### src/rtl/enc_pkg.sv
// Helpers shared by the encoder family: index width and population count.
package enc_pkg;

  localparam int ENC_MAX_N = 1024;

  function automatic int idx_w(input int n);
    int w;
    w = 1;
    for (int i = 1; i < 31; i++)
      if ((1 << i) < n) w = i + 1;
    return w;
  endfunction

  function automatic int unsigned popcount(input logic [ENC_MAX_N-1:0] v);
    int unsigned c;
    c = 0;
    for (int i = 0; i < ENC_MAX_N; i++)
      c += {31'd0, v[i]};
    return c;
  endfunction

endpackage

### src/rtl/prio_find.sv
// Combinational lowest-set-bit finder.
module prio_find #(
  parameter int N = 8,
  parameter int W = enc_pkg::idx_w(N)
) (
  input  logic [N-1:0] req,
  output logic         found,
  output logic [W-1:0] idx
);

  // Scan high to low so the lowest set bit is the last one written.
  always_comb begin
    found = 1'b0;
    idx   = '0;
    for (int i = N - 1; i >= 0; i--) begin
      if (req[i]) begin
        found = 1'b1;
        idx   = W'(i);
      end
    end
  end

endmodule

### src/rtl/rr_prio_encoder.sv
// N-input priority encoder, fixed or round-robin per beat, with a registered
// valid/ready output stage carrying index, multi-hot flag and popcount.
module rr_prio_encoder
  import enc_pkg::*;
#(
  parameter int N = 8,
  parameter int W = idx_w(N)
) (
  input  logic         clk,
  input  logic         rst_n,
  input  logic         in_valid,
  output logic         in_ready,
  input  logic [N-1:0] in_req,
  input  logic         in_rr_en,
  output logic         out_valid,
  input  logic         out_ready,
  output logic [W-1:0] out_idx,
  output logic         out_multi,
  output logic [W:0]   out_count
);

  logic [W-1:0] r_ptr;
  logic [N-1:0] w_mask;
  logic         w_found_m, w_found_a;
  logic [W-1:0] w_idx_m, w_idx_a, w_idx, w_ptr_nxt;
  logic [W:0]   w_count;
  logic         w_accept, w_load;

  genvar g;
  generate
    for (g = 0; g < N; g++) begin : g_mask
      assign w_mask[g] = (W'(g) >= r_ptr);
    end
  endgenerate

  prio_find #(.N(N), .W(W)) u_find_masked (
    .req   (in_req & w_mask),
    .found (w_found_m),
    .idx   (w_idx_m)
  );

  prio_find #(.N(N), .W(W)) u_find_all (
    .req   (in_req),
    .found (w_found_a),
    .idx   (w_idx_a)
  );

  // Nothing at or above the pointer: wrap to the lowest set bit overall.
  assign w_idx     = (in_rr_en && w_found_m) ? w_idx_m : w_idx_a;
  assign w_ptr_nxt = (w_idx == W'(N - 1)) ? '0 : w_idx + W'(1);
  assign w_count   = (W + 1)'(popcount(ENC_MAX_N'(in_req)));

  assign in_ready  = !out_valid || out_ready;
  assign w_accept  = in_valid && in_ready;
  // A zero vector is consumed without producing a beat.
  assign w_load    = w_accept && w_found_a;

  always_ff @(posedge clk or negedge rst_n) begin
    if (!rst_n) begin
      r_ptr     <= '0;
      out_valid <= 1'b0;
      out_idx   <= '0;
      out_multi <= 1'b0;
      out_count <= '0;
    end else begin
      if (w_load) begin
        out_valid <= 1'b1;
        out_idx   <= w_idx;
        out_multi <= (w_count > (W + 1)'(1));
        out_count <= w_count;
        if (in_rr_en) r_ptr <= w_ptr_nxt;
      end else if (out_valid && out_ready) begin
        out_valid <= 1'b0;
      end
    end
  end

endmodule
### config.mk
export PLATFORM = ihp-sg13g2
export DESIGN_NAME = rr_prio_encoder
export DESIGN_NICKNAME = d
export VERILOG_FILES = /design/src/rtl/enc_pkg.sv /design/src/rtl/prio_find.sv /design/src/rtl/rr_prio_encoder.sv
export SDC_FILE = /design/constraint.sdc
export NUM_CORES = 1
export LEC_CHECK = 0
export ABC_AREA = 1
export BUFFER_PORTS_ARGS = -buffer_cell sg13g2_buf_2
export CORE_MARGIN = 18
export CORE_UTILIZATION = 25
export DETAILED_ROUTE_END_ITERATION = 16
export HOLD_SLACK_MARGIN = 0.06
export PLACE_DENSITY = 0.5
export SYNTH_ARGS = -nofsm -noshare
export SYNTH_HDL_FRONTEND = slang
export SYNTH_SLANG_ARGS = --single-unit
export TNS_END_PERCENT = 1
### constraint.sdc
create_clock -name clk -period 3.1 [get_ports clk]
set_clock_uncertainty 0.15 [all_clocks]
set_input_delay 0.155 -clock clk [delete_from_list [all_inputs] [get_ports clk]]
set_output_delay 0.155 -clock clk [all_outputs]
set_load 0.02 [all_outputs]
==> results.py, run 1 <==
metrics = {
    "logic_synthesis": {
        "yosys-top-cells-area": "dfrbpq_1 35%, nand2_1 16%, nand2_2 6.4%",
        "yosys.cell_types.count": 20,
        "synthCells": 143,
        "synth_area_um2": 1690,
        "synth_top_cell_by_area": "dfrbpq_1",
        "ys_seq_area_share_pct": 34.7,
        "synth_fp_nets": 156,
        "ys_warn_count": 1,
        "avgSynthCellArea_um2": 11.8,
        "synth_top_area_share_pct": 34.7,
        "synth-seq-cells": 12,
    },
    "power_and_ir_drop": {
        "power.density_nw_per_um2": 270,
        "peakVddDrop_mv": 0.811,
        "p_leak_nw": 283,
    },
    "floorplanning": {
        "die_x_um": 118,
        "rows": 21,
        "initial_core_util_pct": 26.1,
        "die-area_um2": 14000,
        "ios": 23,
        "taps": 0,
        "coreArea_um2": 6480,
        "die_h_um": 118,
    },
    "run_status": {
        "outcome": "finished, final reports clean",
    },
    "global_routing": {
        "grt_max_degree": 9,
        "grt-ovfl-total": 0,
        "grt_pass1_vias": 949,
        "grt_pass1_wl_um": 5180,
        "grt.total_usage_pct": 3.20,
        "antenna_found_initial": 0,
    },
    "worst_hold_path": {
        "hp-class": "in2reg",
    },
    "setup_path": {
        "cp.buffers_inverters": 4,
        "worst_path_max_delay_cell": "nand4_1",
        "cp.required_ns": 3.01,
        "startpoint_type": "input pin",
        "critPathTopFamily": "simple AND/OR/NAND/NOR gates",
        "slowest_delay_ns": 0.29,
        "crit_fanout": 8,
        "crit_chain": "buf_2 -> inv_2 -> nand2_2 -> nand3_1 -> nand3_1 -> nand2_1 -> nand2_1 -> nand2_2 -> nor2_2 -> inv_1 -> nand2_2 -> xnor2_1 -> nand4_1 -> nand2_2 -> buf_1 -> nand2b_1 -> nand2_1",
        "critPathKind": "in2reg",
        "worstPathArrival_ns": 1.78,
        "crit_path_end_kind": "flip-flop",
        "crit_top_cell": "nand2_2",
    },
    "placed_design": {
        "dp_slack_ns": 1.05,
        "dpl_cell_area_um2": 1880,
        "post-dp-hpwl_um": 2710,
        "dp_cells": 165,
        "port-buffer-count": 22,
        "gp_congestion": 0.485,
    },
    "route": {
        "drcViolationCount": 0,
        "num_vias": 937,
        "avgRoutedWirePerCell_um": 18.5,
        "routed_wl_um": 3150,
        "dr_wl_metal4_um": 29,
        "drt_iter0_drc": 30,
        "ant_nets": 0,
        "dr.pass1.iters": 4,
        "wl_metal3_um": 1700,
        "viasPerCell": 5.51,
        "metal2_length_um": 1420,
    },
    "clock_tree": {
        "clk_pin_slew_worst_paths_ns": 0.04,
        "cts_sinks": 12,
        "clk_path_buf_depth": 2,
        "cts_tree": "done",
        "cts_root_buffer": "buf_4",
        "h-tree-depth": 1,
        "numCtsBuffers": 3,
        "clock_latency_ns": 0.17,
    },
    "finish": {
        "final_core_util_pct": 30.1,
        "area_growth_pct": 15.3,
        "multiInputGateArea_um2": 967,
        "final_common_cell": "nand2_1",
        "final_cell_mix": "37 x nand2_1, 22 x buf_2, 17 x inv_1",
        "n_antenna_cell": 0,
        "seqCellArea_um2": 588,
        "nFillCells": 475,
        "drive_above_1_share_pct": 22.9,
        "final_area_um2": 1950,
        "instances_no_fill": 170,
        "fin_nets": 185,
    },
    "sta": {
        "drv_slew": 0,
        "tightest_slew_ns": 0.276,
        "fmax_ghz": 0.534,
        "drv_fanout": 0,
        "min_period_over_period_pct": 60.4,
        "setup_violations": 0,
        "hold_violations": 0,
        "setup_tns_ns": 0,
        "rsz0062_at_grt": "no",
        "setup_slack_ns": 1.23,
        "slew_headroom_pct": 89.0,
        "fin_crit_ns": 1.87,
    },
    "run": {
        "max_cap_violations": 0,
    },
}
-- worst min-delay path: cells and delay by family --
kind          cells  cell delay [ns]
simple gates      2             0.15
buf+inv           1             0.05
-- cell families after synthesis --
group | synth area share (%)
flip-flops | 34.7
XOR/XNOR | 3.43
AO/OA/AOI/OAI | 12.1
buffers and inverters | 8.15
AND/OR/NAND/NOR | 41.6
-- layout make-up --
class                   instances  area share, %
flip-flops and latches         12           30.1
clock buffers                   3           2.23
repair buffers                 26           12.6
inverters                      19           5.48
multi-input cells             110           49.5
-- metal layers --
layer   part of all wire [%]  track usage [%]  up-vias
Metal4                  0.92                0        0
Metal5                     0                0        -
Metal2                    45             7.00      402
Metal3                    54             5.89       12
Metal1                     -                -      523
-- where the power goes --
group / total, mW / internal [mW] / switching (mW)
sequential: 0.288 / 0.268 / 0.0209
combinational: 0.173 / 0.0697 / 0.104
clock: 0.0655 / 0.0355 / 0.0297
total: 0.528 / 0.373 / 0.154
-- sequential cells by signal, indices dropped and copies added (netlist names) --
signal     count
out_count      4
out_multi      1
out_valid      1
out_idx        3
r_ptr          3
-- cells in the mapped netlist --
| library cell | count |
|---|---|
| nand2_1 | 37 |
| inv_1 | 17 |
| nor2_1 | 14 |
| dfrbpq_1 | 12 |
| a21oi_1 | 11 |
| nand2_2 | 10 |
| o21ai_1 | 10 |
| nand3_1 | 9 |
| nand2b_1 | 6 |
| nand4_1 | 4 |
| xnor2_1 | 3 |
| inv_2 | 2 |
| a21oi_2 | 1 |
| and2_1 | 1 |
| buf_1 | 1 |
| buf_8 | 1 |
| nand3b_1 | 1 |
| nor2_2 | 1 |
| or3_1 | 1 |
| xor2_1 | 1 |
-- metrics by stage --
step / hold WS (ns) / power, mW
after floorplan: 0.102 / 0.410
after global placement: 0.132 / 0.464
after detailed placement: 0.129 / 0.467
after CTS: 0.0718 / 0.533
after global routing: 0.0854 / 0.564
final: 0.0644 / 0.528
-- worst paths after layout --
path / depth (start not counted) / from / endpoint / slack (ns)
worst max register to register: 12 / r_ptr[2] / r_ptr[2] / 1.36
max in group asynchronous: 3 / rst_n / r_ptr[0] / 2.12
worst min register to register: 2 / out_count[3] / out_count[3] / 0.14
worst max-delay path: 17 / in_req[1] / out_count[2] / 1.23
worst min-delay path: 3 / out_ready / out_valid / 0.06
min in group asynchronous: 2 / rst_n / out_multi / 0.41
-- timing repair --
action | in CTS | in global routing
endpoints found under the hold margin | 5 | 0
setup buffers | 0 | 0
hold buffers | 2 | 0
endpoints found under the setup margin | 0 | 0
gates resized for setup | 0 | 0
Note: power is estimated with default switching activity, not from simulation.
==> run 2, diff against run 1 <==
- clock period: 3.1 -> 1.85 ns (I/O delays scaled with it)
==> run 2 against run 1 <==
Compared with the run above:
- via count up 3.0%
- largest power group unchanged
- clock-buffer cell count unchanged
- worst setup slack lost 1.1 ns
- sequential cell count unchanged
- highest routed layer unchanged
- critical endpoint is now r_ptr[2]
- register-to-register slack worse by 1.2 ns
- first-iteration DRC count increased by 120%
- sequential share of layout area fell by 0.59 points
- sequential power increased by 69%
- routed wire length up 7.7%
- cell area up 2.3%
==> results.py, run 2 (synthesis results as in run 1) <==
metrics = {
    "sta": {
        "hold-worst-slack_ns": 0.115,
        "fin_crit_ns": 1.67,
        "drv_slew": 0,
        "min_period_over_period_pct": 90.5,
        "rsz0062_at_grt": "no",
        "hold_violations": 0,
        "tightest_slew_ns": 0.221,
        "slew_headroom_pct": 91.2,
        "drv_fanout": 0,
        "setup_tns_ns": 0,
        "fmax_ghz": 0.598,
        "setup_violations": 0,
    },
    "setup_path": {
        "reg2reg_to": "r_ptr[2]",
        "crit_chain": "nand2_1 -> o21ai_1 -> nand2_1 -> nor2_1 -> a21oi_2 -> nor2_1 -> nand2_1 -> o21ai_1 -> nand2_1 -> xnor2_1 -> nand4_1 -> nand2_1",
        "rrSetupSlack_ns": 0.18,
        "cp.required_ns": 1.75,
        "crit_top_cell": "nand2_1",
        "crit_path_end_kind": "flip-flop",
        "reg2reg_depth": 12,
        "slowest_delay_ns": 0.22,
        "r2r-start": "r_ptr[1]",
        "worstPathArrival_ns": 1.58,
        "startpoint_type": "flip-flop",
        "worst_path_max_delay_cell": "dfrbpq_1",
        "critPathKind": "reg2reg",
        "crit_fanout": 4,
    },
    "route": {
        "drt_iter0_drc": 66,
        "avgRoutedWirePerCell_um": 19.5,
        "dr.pass1.iters": 4,
        "ant_nets": 0,
        "viasPerCell": 5.55,
        "routed_wl_um": 3390,
        "num_vias": 965,
        "drcViolationCount": 0,
    },
    "run": {
        "max_cap_violations": 0,
    },
    "clock_tree": {
        "postCtsSetupBuffers": 0,
        "clock_latency_ns": 0.17,
        "h-tree-depth": 1,
        "clk_pin_slew_worst_paths_ns": 0.04,
        "cts_tree": "done",
        "cts_root_buffer": "buf_4",
        "numCtsBuffers": 3,
        "cts_sinks": 12,
        "clk_path_buf_depth": 2,
    },
    "global_routing": {
        "grt_max_degree": 9,
        "grt_pass1_vias": 975,
        "grt_pass1_wl_um": 5510,
        "grt.total_usage_pct": 3.42,
        "antenna_found_initial": 0,
        "grt-ovfl-total": 0,
    },
    "finish": {
        "largestRegisters": "out_count: 4 flops, out_idx: 3 flops, r_ptr: 3 flops",
        "multiInputGateArea_um2": 973,
        "seqCellArea_um2": 590,
        "n_antenna_cell": 0,
        "final_common_cell": "nand2_1",
        "final_area_um2": 2000,
        "drive_above_1_share_pct": 23.6,
        "nFillCells": 468,
        "final_cell_mix": "37 x nand2_1, 22 x buf_2, 17 x inv_1",
        "area_growth_pct": 18.0,
        "final_core_util_pct": 30.8,
        "fin_nets": 189,
        "largest_reg_flops": 4,
        "top_register": "out_count",
    },
    "power_and_ir_drop": {
        "power.density_nw_per_um2": 450,
        "peakVddDrop_mv": 2.21,
        "total_power_mw": 0.900,
        "p_leak_nw": 282,
    },
    "worst_hold_path": {
        "holdCritStartpoint": "in_valid",
        "hp-class": "in2reg",
        "min_delay_path_depth": 4,
        "holdPathEnd": "r_ptr[0]",
    },
    "placed_design": {
        "post-dp-hpwl_um": 2900,
        "gp_congestion": 0.485,
        "dpl_cell_area_um2": 1900,
        "port-buffer-count": 22,
    },
    "floorplanning": {
        "rows": 21,
        "die_x_um": 118,
        "coreArea_um2": 6480,
        "die_h_um": 118,
        "ios": 23,
        "initial_core_util_pct": 26.1,
        "die-area_um2": 14000,
        "taps": 0,
    },
    "run_status": {
        "outcome": "finished, final reports clean",
    },
}
==> run 2: cell count changes in the layout (fill, tap and decap cells not counted), sizes merged <==
cell         delta
buf             +3
dlygate4sd3     +1
==> run 2: final cells by class <==
class                           count  area share [%]
Sequential cell                    12            29.5
Multi-Input combinational cell    110            48.7
Inverter                           19            5.36
Timing Repair Buffer               30            14.3
Clock buffer                        3            2.18
==> run 2: worst max-delay path, delay by kind of cell, from the launching register on <==
kind | cells | cell delay [ns]
and+or+nand+nor | 8 | 0.75
DFF | 1 | 0.22
xor gates and xnor gates | 1 | 0.08
AOI/OAI and AO/OA | 3 | 0.35
==> run 2: per-stage QoR <==
stage               setup slack [ns]  cells
floorplan                      0.329    143
global placement               0.142    168
detailed placement             0.105    168
CTS                            0.140    174
global route                 0.00749    174
finish                         0.177    174
==> run 2: how the worst max path moves through the flow <==
stage | start | end | cells after the start
3_3_place_gp | in_req[1] | out_count[3] | 17
4_1_cts | r_ptr[2] | r_ptr[2] | 12
6_report | r_ptr[1] | r_ptr[2] | 12
2_1_floorplan | in_req[1] | out_count[0] | 17
5_1_grt | r_ptr[1] | r_ptr[2] | 12
3_5_place_dp | in_req[1] | out_count[3] | 17
==> run 2: routing by layer <==
| metal | up-vias | GRT usage, % | wire [um] | share of wire (%) |
|---|---|---|---|---|
| Metal5 | - | 0 | 0 | 0 |
| Metal4 | 0 | 0 | 25 | 0.74 |
| Metal3 | 8 | 5.94 | 1710 | 51 |
| Metal2 | 431 | 7.95 | 1650 | 49 |
| Metal1 | 526 | - | - | - |
==> run 2: where the power goes <==
part | internal, mW | switching [mW] | total [mW]
Clock | 0.0597 | 0.0536 | 0.114
Sequential | 0.450 | 0.0375 | 0.487
Combinational | 0.120 | 0.179 | 0.299
==> run 2: repair_timing <==
item                                    4_1_cts  5_1_grt
resized for setup                             0        2
hold buffers                                  3        0
endpoints found under the setup margin        0        2
endpoints found under the hold margin         8        0
